[config.mk]
export PLATFORM = ihp-sg13g2
export DESIGN_NAME = df_sram_ctrl
export DESIGN_NICKNAME = d
export VERILOG_FILES = /design/src/rtl/df_sram_ctrl_pkg.sv /design/src/rtl/df_sram_ctrl_lane_gen.sv /design/src/rtl/df_sram_ctrl.sv
export SDC_FILE = /design/constraint.sdc
export NUM_CORES = 1
export LEC_CHECK = 0
export ABC_CLOCK_PERIOD_IN_PS = 1300
export BUFFER_PORTS_ARGS = -buffer_cell sg13g2_buf_2
export CORE_ASPECT_RATIO = 1.5
export CORE_MARGIN = 25
export CORE_UTILIZATION = 32
export DETAILED_ROUTE_END_ITERATION = 16
export PLACE_DENSITY = 0.9
export SETUP_SLACK_MARGIN = 0.3
export SYNTH_ARGS = -nofsm -noshare
export SYNTH_HDL_FRONTEND = slang
export SYNTH_SLANG_ARGS = --single-unit
export TNS_END_PERCENT = 100
[constraint.sdc]
create_clock -name CLK -period 1.3 [get_ports CLK]
set_input_delay 0.065 -clock CLK [delete_from_list [all_inputs] [get_ports CLK]]
set_output_delay 0.065 -clock CLK [all_outputs]
set_load 0.02 [all_outputs]
[src/rtl/df_sram_ctrl_pkg.sv]
// df_pkg: shared state enum, memory-op codes, lane codes and op decode helpers for the DF-stage SRAM controller
package df_pkg;

    typedef enum logic {IDLE, WAIT} state_t;

    localparam logic [7:0] OP_NOP = 8'h00;
    localparam logic [7:0] OP_LB  = 8'he0;
    localparam logic [7:0] OP_LH  = 8'he1;
    localparam logic [7:0] OP_LW  = 8'he3;
    localparam logic [7:0] OP_LBU = 8'he4;
    localparam logic [7:0] OP_LHU = 8'he5;
    localparam logic [7:0] OP_SB  = 8'he8;
    localparam logic [7:0] OP_SH  = 8'he9;
    localparam logic [7:0] OP_SW  = 8'heb;

    localparam logic [1:0] LANE_NONE = 2'd0;
    localparam logic [1:0] LANE_B    = 2'd1;
    localparam logic [1:0] LANE_H    = 2'd2;
    localparam logic [1:0] LANE_W    = 2'd3;

    function automatic logic [1:0] op_lane(input logic [7:0] op);
        return (op == OP_LB || op == OP_LBU || op == OP_SB) ? LANE_B :
               (op == OP_LH || op == OP_LHU || op == OP_SH) ? LANE_H :
               (op == OP_LW || op == OP_SW)                 ? LANE_W : LANE_NONE;
    endfunction

    function automatic logic op_store(input logic [7:0] op);
        return op == OP_SB || op == OP_SH || op == OP_SW;
    endfunction

endpackage

[src/rtl/df_sram_ctrl_lane_gen.sv]
// df_lane_gen: active-low byte enables and lane-replicated write data from op width and address low bits
module df_lane_gen
    import df_pkg::*;
(
    input  logic [7:0]  op,
    input  logic [1:0]  addr_lo,
    input  logic [31:0] data,
    output logic [3:0]  be,
    output logic [31:0] wdata
);

    logic [1:0] lane;
    assign lane = op_lane(op);

    // Little-endian lane select; non-memory ops enable no bytes
    always_comb begin
        be    = lane == LANE_B ? ~(4'b0001 << addr_lo) :
                lane == LANE_H ? (addr_lo[1] ? 4'b0011 : 4'b1100) :
                lane == LANE_W ? 4'b0000 : 4'b1111;
        wdata = lane == LANE_B ? {4{data[7:0]}} :
                lane == LANE_H ? {2{data[15:0]}} : data;
    end

endmodule

[src/rtl/df_sram_ctrl.sv]
// df_sram_ctrl: DF-stage data-SRAM access controller with wait-state stalls; `DF_ADDR_EXC_EN adds misalignment exceptions
module df_sram_ctrl
    import df_pkg::*;
#(
    parameter int WAIT_CYCLES = 0
) (
    input  logic        CLK,
    input  logic        RST,
    input  logic        FLUSH,
    input  logic        STALL_DF,
    input  logic [7:0]  EX_ALU_OP,
    input  logic        EX_GPR_WE,
    input  logic [4:0]  EX_GPR_WADDR,
    input  logic [31:0] EX_GPR_WDATA,
    input  logic [31:0] EX_MEM_ADDR,
    input  logic [31:0] EX_MEM_WDATA,
    output logic        SRAM_CE,
    output logic        SRAM_WE,
    output logic [31:0] SRAM_ADDR,
    output logic [3:0]  SRAM_BE,
    output logic [31:0] SRAM_WDATA,
    output logic        STALLREQ_DF,
    output logic [7:0]  DF_ALU_OP,
    output logic        DF_GPR_WE,
    output logic [4:0]  DF_GPR_WADDR,
    output logic [31:0] DF_GPR_WDATA,
`ifdef DF_ADDR_EXC_EN
    output logic        DF_ADEL,
    output logic        DF_ADES,
`endif
    output logic [3:0]  DF_SRAM_DATA_BE
);

    localparam logic [3:0] CNT_INIT = WAIT_CYCLES == 0 ? 4'd0 : 4'(WAIT_CYCLES - 1);

    state_t     state, next_state;
    logic [3:0] cnt, next_cnt;
    logic [1:0] lane;
    logic [3:0] lane_be;
    logic       kill, store, misal, access, fsm_ce, fsm_stall;
    logic       stall_df_unused;

    // The stage hold needs no handling: an IDLE access simply re-issues and WAIT keeps counting
    assign stall_df_unused = STALL_DF;

    assign lane  = op_lane(EX_ALU_OP);
    assign store = op_store(EX_ALU_OP);
    assign kill  = RST || FLUSH;

`ifdef DF_ADDR_EXC_EN
    assign misal   = (lane == LANE_H && EX_MEM_ADDR[0]) || (lane == LANE_W && EX_MEM_ADDR[1:0] != 2'b00);
    assign DF_ADEL = !kill && misal && !store;
    assign DF_ADES = !kill && misal && store;
`else
    assign misal = 1'b0;
`endif

    assign access = lane != LANE_NONE && !misal;

    df_lane_gen u_lane (
        .op      (EX_ALU_OP),
        .addr_lo (EX_MEM_ADDR[1:0]),
        .data    (EX_MEM_WDATA),
        .be      (lane_be),
        .wdata   (SRAM_WDATA)
    );

    // State and wait counter register
    always_ff @(posedge CLK) begin
        if (RST) begin
            state <= IDLE;
            cnt   <= '0;
        end else begin
            state <= next_state;
            cnt   <= next_cnt;
        end
    end

    // Next state, counter and access/stall strobes; reset and flush abort any access
    always_comb begin
        next_state = state;
        next_cnt   = cnt;
        fsm_ce     = 1'b0;
        fsm_stall  = 1'b0;
        if (kill) begin
            next_state = IDLE;
            next_cnt   = '0;
        end else if (state == IDLE) begin
            fsm_ce = access;
            if (access && WAIT_CYCLES != 0) begin
                fsm_stall  = 1'b1;
                next_state = WAIT;
                next_cnt   = CNT_INIT;
            end
        end else begin
            fsm_ce     = access;
            fsm_stall  = cnt != 4'd0;
            next_cnt   = cnt != 4'd0 ? cnt - 4'd1 : cnt;
            next_state = cnt != 4'd0 ? WAIT : IDLE;
        end
    end

    assign SRAM_CE         = fsm_ce;
    assign SRAM_WE         = fsm_ce && store;
    assign SRAM_ADDR       = {EX_MEM_ADDR[31:2], 2'b00};
    assign SRAM_BE         = fsm_ce ? lane_be : 4'b1111;
    assign STALLREQ_DF     = fsm_stall;
    assign DF_ALU_OP       = kill ? OP_NOP : EX_ALU_OP;
    assign DF_GPR_WE       = EX_GPR_WE && !kill && !misal;
    assign DF_GPR_WADDR    = EX_GPR_WADDR;
    assign DF_GPR_WDATA    = EX_GPR_WDATA;
    assign DF_SRAM_DATA_BE = SRAM_BE;

endmodule
==> results.md, run 1 <==
Timing:
- For the finished layout, the period the worst path requires is 0.968 ns.
- The worst max-slew margin expressed relative to the limit is 89.9%.
- Derived from the worst setup path, the maximum achievable clock frequency is 1030 MHz.
- Hold timing on the final database bottoms out at a slack of 0.130 ns.
- The number of max-fanout violations in the final report came to 0.
- The number of hold-slack violations in the final timing report came to 0.
- The final number of max-transition violations is 0.
- The number of setup violations in the final report is 0.
- In the final timing run, aggregate negative setup slack is 0 ns.
- Setup slack on the critical path of the routed design comes to 0.332 ns.
- The worst setup skew after layout is 0.00152 ns.
- Setup repair after global routing could not meet its margin everywhere.
- The ratio of final minimum period to clock period is 74.4%.
- At the pin with the least slew margin, the transition time is 0.254 ns.

Job:
- The max-cap check violation count is 0.

Drt:
- Summed over all nets, wire length on Metal3 after detailed routing comes to 3370 um.
- The count of nets left with antenna violations after detail routing is 0.
- Detailed routing inserted a total of 1118 vias.
- The violation count after the first detailed-routing iteration is 71.
- The first-pass detailed-route iteration total is 4.
- The wire length after detailed routing is 6530 um.
- The number of vias per cell is 5.35.
- The average wire per cell in the routed design is 31.3 um.
- In the detailed route, the total length drawn on Metal4 is 232 um.
- The wire length on Metal2 is 2930 um.
- The DRC violation count after routing is 0.

Layout:
- The finished layout cell area is 0.00242 sq mm.
- The count of nets after finishing is 324.
- The repair_antennas step left the layout with diodes totalling 0.
- The synthesis-to-finish area growth is 22.1%.
- In the final layout, the share of cells above drive strength 1 is 52.2%.

Synthesis:
- The synthesized instance count is 177.
- The number of library cell types mapped by synthesis is 27.
- The share of synthesized area occupied by flip-flops and latches is 12.4%.
- The netlist area before placement is 0.00198 sq mm.
- The primary flip-flop cell chosen by synthesis mapping is sg13g2_dfrbpq_1.
- For this run, the number of Yosys warnings is 1.
- Counting flops and latches in the post-synthesis netlist gives 5.
- The synthesized area per cell is 11.2 sq um.

Hold path:
- The min-delay analysis places its worst path in the category in -> out.
- The worst hold path begins at EX_GPR_WADDR[1].

Place:
- The count of input and output buffers is 97.
- The worst slack at placement is 0.275 ns.
- After detailed placement, the total cell area comes to 0.00231 sq mm.
- Once detailed placement completed, the half-perimeter wirelength came to 5850 um.
- At the end of routability-driven placement, the weighted congestion stood at 0.592.

GRT:
- For this run the aggregate overflow at the end of global routing stands at 0.
- Entering global routing, the biggest net connects 9 pins.
- Across every metal layer, demand over resource in global routing totals 5.21%.
- The first-pass GRT wire length is 9030 um.
- The initial antenna violation count is 0.
- The via count of the first global-routing pass is 1208.

Die:
- The number of placed I/O pins is 235.
- Measured along the x axis, the die boundary spans 114 um.
- In this run the vertical extent of the chip is 146 um.
- The number of tapcells is 0.
- The number of core rows is 25.
- The floorplan step defined a core boundary enclosing 0.00599 sq mm.
- The die footprint is 0.0167 sq mm.
- For this configuration, the core starts out at a cell density of 33.1%.

Clock network:
- TritonCTS built the clock tree.
- CTS placed an instance of sg13g2_buf_4 at the clock tree root.
- Buffers inserted during clock tree synthesis total 3.
- Hold repair after CTS inserted 0 buffers.
- In this run the deepest clock path goes through 2 buffers.
- The clock latency reported for the late side of the worst-skew pair is 0.16 ns.
- The count of H-tree levels built during CTS is 1.
- The total number of clock tree sinks is 5.

Pwr:
- The worst-case IR drop observed on VDD is 0.609 mV.
- The leakage power is 238 nW.
- Dividing total power by cell area gives a power density of 235 mW/mm^2.

Setup path:
- The worst setup path is launched from an input port.
- The worst setup path is captured at an output pin.
- Data on the critical path arrives at its endpoint at 0.90 ns.
- The largest fanout of any net on the critical path is 6.
- The endpoint required time on the critical path is 1.24 ns.
- The worst register-to-register path begins at cnt[1]$_SDFFE_PP0P_.
- The origin of the worst setup path is EX_ALU_OP[1].
- The setup path with the least slack is of type in -> out.

Status:
- The run finished with clean final reports.
worst max-delay path, stage by stage:
cell and delay (ns):
sg13g2_buf_2 0.08, sg13g2_a21o_1 0.13, sg13g2_or3_2 0.22, sg13g2_buf_2 0.12, sg13g2_mux2_1 0.16, sg13g2_buf_2 0.11
where the power goes:
part	internal (mW)	total [mW]	switching (mW)
clock network	0.0862	0.128	0.0418
logic	0.113	0.231	0.118
registers	0.208	0.208	0
total	0.407	0.567	0.159
cells in the final DEF, fill, tap and decap left out, types with 2 or more instances in the layout:
master	count
sg13g2_buf_4	4
sg13g2_and2_1	11
sg13g2_o21ai_1	4
sg13g2_a21o_1	3
sg13g2_inv_1	4
sg13g2_nor2_1	5
sg13g2_dfrbpq_1	5
sg13g2_tielo	2
sg13g2_buf_1	7
sg13g2_nand2b_1	3
sg13g2_a21oi_1	5
sg13g2_nand3_1	4
sg13g2_buf_2	100
sg13g2_tiehi	5
sg13g2_nor4_2	2
sg13g2_nand2_1	2
sg13g2_nor2b_1	2
sg13g2_mux2_1	32
cells by family after synthesis:
family / after synthesis / synth area share, %
buffers and inverters: 88 / 32.7
AND/OR/NAND/NOR: 38 / 18.8
multiplexers: 32 / 29.3
AO/OA/AOI/OAI: 12 / 6.05
flip-flops: 5 / 12.4
other: 2 / 0.733
through the flow:
step / utilization (%) / std cells / power, mW
floorplan: - / 182 / 0.433
global placement: 38.6 / 199 / 0.435
detailed placement: 38.6 / 199 / 0.441
CTS: 39.6 / 203 / 0.569
global route: 40.4 / 209 / 0.596
finish: 40.4 / 209 / 0.567
metal layers:
metal	vias to the layer above	GRT usage, %	part of all wire (%)
Metal5	-	0	0
Metal4	0	0.730	3.6
Metal3	60	9.40	52
Metal2	493	10.8	45
Metal1	565	-	-
cells in the mapped netlist (2+ instances only):
cell type	number	area (sq um)
sg13g2_nor2_1	5	36.3
sg13g2_inv_1	3	16.3
sg13g2_nand3_1	4	36.3
sg13g2_buf_4	2	29.0
sg13g2_a21o_1	3	38.1
sg13g2_nor2b_1	2	18.1
sg13g2_a21oi_1	5	45.4
sg13g2_nand2_1	2	14.5
sg13g2_and2_1	11	99.8
sg13g2_nand2b_1	3	27.2
sg13g2_buf_1	83	602
sg13g2_o21ai_1	4	36.3
sg13g2_dfrbpq_1	5	245
sg13g2_mux2_1	32	581
sequential cells by signal, indices dropped and copies added (netlist names):
signal and flops:
cnt 4, state 1
layout make-up:
class                   instances  area, sq um
clock buffers                   3         43.5
inverters                       3         16.3
clock inverters                 1         5.44
repair buffers                108          973
flip-flops and latches          5          245
tie cells                       7         50.8
fillers                       391         3570
multi-input cells              82         1080
final timing paths:
kind | to | slack (ns) | cells past startpoint
min | DF_GPR_WADDR[1] | 0.13 | 0
min reg2reg | cnt[3]$_SDFFE_PP0P_ | 0.32 | 1
max | SRAM_WDATA[25] | 0.33 | 6
max reg2reg | cnt[2]$_SDFFE_PP0P_ | 0.58 | 3
repair_timing:
| item | CTS | global route |
|---|---|---|
| setup endpoints to repair | 19 | 19 |
| setup buffers | 0 | 6 |
| pin swaps | 0 | 2 |
| resized for setup | 3 | 0 |
Power figures use the tool's default switching activity.
==> inputs of run 2 (changes only) <==
--- a/config.mk
+++ b/config.mk
@@ -5,13 +5,13 @@
 export SDC_FILE = /design/constraint.sdc
 export NUM_CORES = 1
 export LEC_CHECK = 0
-export ABC_CLOCK_PERIOD_IN_PS = 1300
+export ABC_CLOCK_PERIOD_IN_PS = 900
 export BUFFER_PORTS_ARGS = -buffer_cell sg13g2_buf_2
 export CORE_ASPECT_RATIO = 1.5
 export CORE_MARGIN = 25
-export CORE_UTILIZATION = 32
+export CORE_UTILIZATION = 29
 export DETAILED_ROUTE_END_ITERATION = 16
-export PLACE_DENSITY = 0.9
+export PLACE_DENSITY = 0.82
 export SETUP_SLACK_MARGIN = 0.3
 export SYNTH_ARGS = -nofsm -noshare
 export SYNTH_HDL_FRONTEND = slang
==> constraint.sdc (replaced) <==
create_clock -name CLK -period 0.9 [get_ports CLK]
set_input_delay 0.045 -clock CLK [delete_from_list [all_inputs] [get_ports CLK]]
set_output_delay 0.045 -clock CLK [all_outputs]
set_load 0.02 [all_outputs]
==> run 2 against run 1 <==
  * Worst hold slack got worse by 0.040 ns
  * Critical path depth unchanged
  * Clock power increased by 45%
  * Clock skew decreased by 0.0014 ns
  * Total power increased by 71%
  * Combinational power increased by 110%
  * First-iteration DRC count decreased by 2.8%
  * Setup slack got worse by 0.32 ns
  * Register-to-register slack got worse by 0.37 ns
  * Non-clock buffer count increased by 13
  * Global-route usage increased by 0.22 points
  * Critical endpoint is now SRAM_WDATA[16]
  * Cell count increased by 6.2%
==> results.md, run 2 (synthesis gave the netlist of run 1 again) <==
GRT:
- The initial antenna violation count is 0.
- The first-pass GRT wire length is 9960 um.
- The residual overflow from global routing is 0.
- The global-route usage over all layers is 5.43%.
- The largest net degree at the start of global routing is 9.
- The via count of the first global-routing pass is 1201.

Setup path:
- The number of buffers and inverters on the critical path is 3.
- The element type at the critical path start is an input port.
- Walking the worst path, the cells encountered are buf_16 > a21o_1 > or3_2 > buf_8 > mux2_2 > buf_8.
- For this run, the slowest stage of the critical path takes 0.25 ns.
- At the worst endpoint, the required time is 0.85 ns.
- The category of the worst setup path capture point is an output pin.
- The worst setup path is of the in -> out kind.
- Grouping stages by cell kind, the critical path spends the most delay in buffers and inverters.
- STA puts the critical path data arrival time at 0.84 ns.
- In this run the worst path has a maximum fanout of 8.
- The cell with the biggest individual delay on the critical path is sg13g2_or3_2.
- The most used cell along the critical path is sg13g2_buf_8.

Drt:
- The detailed-routed wire length on Metal3 is 2770 um.
- After detailed routing, the average wire length per cell comes to 33.7 um.
- For this run, design rule violations remaining after detail routing come to 0.
- In this run the top signal layer used is Metal4.
- The pre-antenna-repair detailed-routing pass consisted of 4 iterations.
- Once detail routing completed, the nets flagged for antenna violations numbered 0.
- The wire length after detailed routing is 7480 um.
- The via count is 1189.
- The number of vias per cell is 5.36.
- The wire length on Metal2 is 4520 um.
- The routed design uses 192 um of Metal4 wire.
- The violation count after the first detailed-routing iteration is 69.

Layout:
- The layout cell share with drive strength beyond 1 is 71.2%.
- The number of antenna cells inserted is 0.
- The library cells used most frequently in the layout, excluding fill and tap cells, are 70 x sg13g2_buf_2, 36 x sg13g2_buf_8, 23 x sg13g2_mux2_2.
- The most common library cell in the layout ignoring fill and taps is sg13g2_buf_2.
- In the final design database the tool counted 337 nets.
- The register with the most flip-flops in the layout has 4 of them.
- In the final layout, the registers with the most flip-flops are cnt: 4 flops, state: 1 flops.
- The register with the most flip-flops is cnt.
- Compared with the post-synthesis result, the final layout area differs by 63.0%.
- The finished layout cell area is 0.00323 sq mm.

Die:
- From left edge to right edge, the die measures 117 um.
- In this run the core area contains 26 standard-cell rows.
- Pin placement for this block handled 235 I/O pins.
- The standard cell core area is 0.00656 sq mm.
- The number of tapcells is 0.
- The die footprint is 0.0178 sq mm.
- The die outline height is 151 um.
- The starting utilization of the core area is 30.2%.

Timing:
- The worst max-slew margin expressed relative to the limit is 89.3%.
- The highest attainable clock frequency is 1130 MHz.
- The setup total negative slack is 0 ns.
- The final period demand of the worst path is 0.888 ns.
- For the pin with the worst max-slew slack, the measured transition is 0.269 ns.
- The number of hold-slack violations in the final timing report came to 0.
- The number of setup violations in the final report is 0.
- In the post-route analysis, the smallest setup slack over all paths is 0.0118 ns.
- The final number of max-transition violations is 0.
- The final worst hold slack is 0.0900 ns.
- The number of max-fanout violations in the final report is 0.
- In the finished design, the share of the clock period the worst path needs comes to 98.7%.
- Setup repair after global routing could not meet its margin everywhere.
- The worst setup skew after layout is 0.000115 ns.

Place:
- The count of input and output buffers is 97.
- At the end of routability-driven placement, the weighted congestion stood at 0.579.
- The worst slack at placement is -0.00975 ns.
- The instance area at placement is 0.00244 sq mm.
- The half-perimeter wire length of the detailed placement result is 5910 um.

Pwr:
- The analysis attributes to cell leakage a power of 245 nW.
- IR analysis of the VDD net gives a maximum drop of 5.12 mV.
- For this design the ratio of total power to cell area is 300 mW/mm^2.

Clock network:
- Counting every sink on the clock net gives 5.
- The number of CTS-inserted buffers is 3.
- TritonCTS built the clock tree.
- At the later pin of the worst-skew pair, clock insertion delay measures 0.16 ns.
- The buffer type at the clock tree root is sg13g2_buf_4.
- The maximum buffer depth of the clock tree is 2.
- The count of H-tree levels built during CTS is 1.

Hold path:
- The class of the tightest hold or removal check is in -> out.

Status:
- The flow ran to the end, and the final reports show no timing, DRC or antenna violations.

Job:
- Max-cap violations in this run came to 0.
[run 2: cell types whose count changed in the layout (fill, tap and decap cells not counted), moves of 5 or more]
cell,change
sg13g2_buf_8,+36
sg13g2_buf_2,-30
sg13g2_mux2_1,-23
sg13g2_mux2_2,+23
sg13g2_buf_1,+5
[run 2: area by class of cell]
cell class | instances | area (sq um)
Clock inverter | 1 | 5.44
Tie cell | 7 | 50.8
Clock buffer | 3 | 43.5
Fill cell | 398 | 3330
Sequential cell | 5 | 252
Inverter | 3 | 16.3
Timing Repair Buffer | 121 | 1680
Multi-Input combinational cell | 82 | 1180
[run 2: path summary, 6_finish.rpt]
check,start,to,slack (ns),cells past startpoint
setup reg to reg,cnt[1]$_SDFFE_PP0P_,cnt[2]$_SDFFE_PP0P_,0.21,3
setup / recovery,EX_ALU_OP[2],SRAM_WDATA[16],0.01,6
hold / removal,EX_GPR_WDATA[13],DF_GPR_WDATA[13],0.09,0
hold reg to reg,state$_SDFF_PP0_,state$_SDFF_PP0_,0.31,2
[run 2: through the flow]
stage               util, %  std cells  total power, mW
finish                 49.2        222            0.967
global route           49.2        222             1.01
CTS                    45.2        219            0.916
detailed placement     37.2        206            0.650
global placement       37.2        206            0.643
floorplan                 -        182            0.640
[run 2: repair_timing]
action                     CTS  global route
pin swaps                   16             6
hold buffers                 0             0
gates resized for setup     40            24
setup buffers                9             3
cloned                       0             0
setup endpoints to repair   46            46
[run 2: routing by layer]
layer	global-route usage (%)	vias up
Metal5	0	-
Metal2	15.5	564
Metal4	0.465	0
Metal1	-	592
Metal3	7.04	33
[run 2: where the power goes]
part,internal (mW),total [mW],switching (mW)
Sequential,0.302,0.302,0
Clock,0.125,0.186,0.0615
Combinational,0.287,0.479,0.192
[run 2: worst reg2reg max path, stage delays in order (launching register included)]
cell and delay, ns:
sg13g2_dfrbpq_2 0.20, sg13g2_nor2_2 0.11, sg13g2_nand4_1 0.18, sg13g2_a21oi_2 0.09
==> inputs of run 3 (changes only) <==
--- a/config.mk
+++ b/config.mk
@@ -8,7 +8,7 @@
 export ABC_CLOCK_PERIOD_IN_PS = 900
 export BUFFER_PORTS_ARGS = -buffer_cell sg13g2_buf_2
 export CORE_ASPECT_RATIO = 1.5
-export CORE_MARGIN = 25
+export CORE_MARGIN = 20
 export CORE_UTILIZATION = 29
 export DETAILED_ROUTE_END_ITERATION = 16
 export PLACE_DENSITY = 0.82
==> run 3 against run 2 <==
  * Die area shrank 15%
  * Setup slack gained 0.033 ns
  * Maximum frequency grew 3.8%
  * Critical path depth is the same
  * Cell area shrank 4.4%
  * Critical endpoint is now SRAM_WDATA[20]
==> results.md, run 3 (synthesis gave the netlist of run 1 again) <==
Status:
- The run finished with clean final reports.

Drt:
- The number of vias per cell is 5.33.
- The count of nets left with antenna violations after detail routing is 0.
- Dividing the detail-routed wire length by the instance count gives 30.5 um.
- The total Metal4 wirelength after detailed routing is 201 um.
- In the routed design, unresolved DRC markers number 0.
- The pre-antenna-repair detailed-routing pass consisted of 4 iterations.
- The wire length after detailed routing is 6780 um.
- The routed layout has 1184 vias.
- The violation count after the first detailed-routing iteration is 60.
- The wire length on Metal2 is 3910 um.
- The detailed-routed wire length on Metal3 is 2670 um.

Timing:
- The number of max-fanout violations in the final report came to 0.
- Setup repair after global routing could not meet its margin everywhere.
- Setup violations remaining at the end of the flow were counted as 0.
- The final worst hold slack is 0.0900 ns.
- For this run, the top clock speed supported by timing is 1170 MHz.
- The final period demand of the worst path is 0.856 ns.
- The number of hold-slack violations in the final timing report came to 0.
- The worst setup skew after layout is 0.000307 ns.
- The worst pin sits at a relative slew slack of 90.3%.
- The transition time at the pin with the least slew margin is 0.244 ns.
- The final number of max-transition violations was 0.
- The ratio of final minimum period to clock period is 95.1%.

Layout:
- The synthesis-to-finish area growth is 55.7%.
- The number of antenna diodes in the final layout is 0.
- The net count of the finished layout is 337.
- The utilization after layout is 46.7%.
- The register with the most flip-flops in the layout has 4 of them.
- Summing all non-filler instances in the final layout gives an area of 0.00308 sq mm.
- The library cells used most frequently in the layout, excluding fill and tap cells, are 83 x sg13g2_buf_2, 23 x sg13g2_mux2_2, 22 x sg13g2_buf_8.
- The post-route netlist has 70.3% of its cells at a drive strength greater than 1.
- The filler cell count is 408.
- The largest registers in the layout are cnt: 4 flops, state: 1 flops.
- The register with the most flip-flops is cnt.
- Leaving out fill and tap cells, the most frequent cell in the layout is sg13g2_buf_2.

GRT:
- The global-route usage over all layers is 5.81%.
- The initial antenna violation count is 0.
- The via count of the first global-routing pass is 1217.
- The largest net degree at the start of global routing is 9.
- The first-pass GRT wire length is 9220 um.
- Summed over all layers, the global routing overflow is 0.

Die:
- In this run the core area contains 26 standard-cell rows.
- The die outline width is 107 um.
- During I/O placement, the number of pins put on the boundary was 235.
- During tapcell insertion the tool placed 0 well taps.
- The initial utilization of the core area, before any placement, comes to 30.0%.
- From bottom edge to top edge, the die measures 141 um.
- The core region is 0.00660 sq mm.
- The floorplan step defined a die boundary enclosing 0.0152 sq mm.

Place:
- The count of input and output buffers is 97.
- Detailed placement finished with a half-perimeter wire length of 5570 um.
- The congestion estimate from routability-driven global placement came to 0.514.
- The instance area at placement is 0.00247 sq mm.

Setup path:
- The largest fanout of any net on the critical path is 4.
- The element type at the critical path start is an input port.
- The kind of critical path is in -> out.
- The worst setup path is captured at an output pin.
- The data arrival time of the critical path is 0.81 ns.
- The endpoint required time on the critical path is 0.85 ns.
- Measured in cells, the most critical reg-to-reg path has a length of 4.

Clock network:
- The tree is rooted in a sg13g2_buf_4.
- The clock latency reported for the late side of the worst-skew pair is 0.16 ns.
- The total number of clock tree sinks is 5.
- TritonCTS built the clock tree.
- CTS built an H-tree with a depth of 1.
- No sink is reached through more buffers than the 2 on the longest clock path.
- Counting the buffers created by CTS gives 3.
- For this design, the CTS-stage hold fixing added 0 buffers.

Job:
- The max-cap check violation count is 0.

Pwr:
- In this run the power density over the cells is 301 mW/mm^2.
- The analysis attributes to cell leakage a power of 250 nW.
- The worst IR drop on VDD is 4.10 mV.

Hold path:
- The tightest min-delay check is of the in -> out type.
- Counting instances, the worst hold path has a depth of 0.
[run 3: critical path, stage by stage]
cell	delay [ns]
sg13g2_buf_16	0.06
sg13g2_nand2b_2	0.12
sg13g2_or3_2	0.23
sg13g2_buf_2	0.11
sg13g2_mux2_2	0.15
sg13g2_buf_2	0.10
[run 3: power breakdown]
group	switching (mW)	internal, mW
Clock	0.0579	0.124
Sequential	0	0.302
Combinational	0.180	0.263
[run 3: final timing paths]
kind | slack (ns) | to | from
max | 0.04 | SRAM_WDATA[20] | EX_ALU_OP[4]
min | 0.09 | DF_GPR_WDATA[30] | EX_GPR_WDATA[30]
max reg2reg | 0.21 | cnt[3]$_SDFFE_PP0P_ | cnt[0]$_SDFFE_PP0P_
min reg2reg | 0.32 | cnt[1]$_SDFFE_PP0P_ | cnt[1]$_SDFFE_PP0P_
[run 3: through the flow]
| step | instances | power (mW) | setup TNS (ns) | worst slack, ns |
|---|---|---|---|---|
| after global routing | 222 | 0.970 | 0 | 0.00770 |
| after detailed placement | 206 | 0.654 | -0.0191 | -0.00744 |
| after CTS | 221 | 0.907 | 0 | 0.0406 |
| final | 222 | 0.928 | 0 | 0.0444 |
| after global placement | 206 | 0.646 | 0 | 0.00296 |
| after floorplan | 182 | 0.640 | 0 | 0.0677 |
[run 3: area by class of cell]
class                      instances  area (sq um)  share of cell area, %
timing repair buffer             121          1550                   50.2
multi-input combinational         82          1160                   37.8
sequential                         5           254                   8.24
tie                                7          50.8                   1.65
clock buffer                       3          43.5                   1.41
inverter                           3          16.3                  0.530
clock inverter                     1          5.44                  0.177
[run 3: per-layer routing]
layer	vias up	GRT usage, %	part of all wire, %
Metal2	532	16.1	58
Metal4	0	0.922	3.0
Metal1	589	-	-
Metal3	63	7.30	39
Metal5	-	0	0
[run 3: repair_timing]
item,CTS,global route
setup buffers,11,1
pin swaps,15,5
gates resized for setup,33,13
setup endpoints to repair,46,46
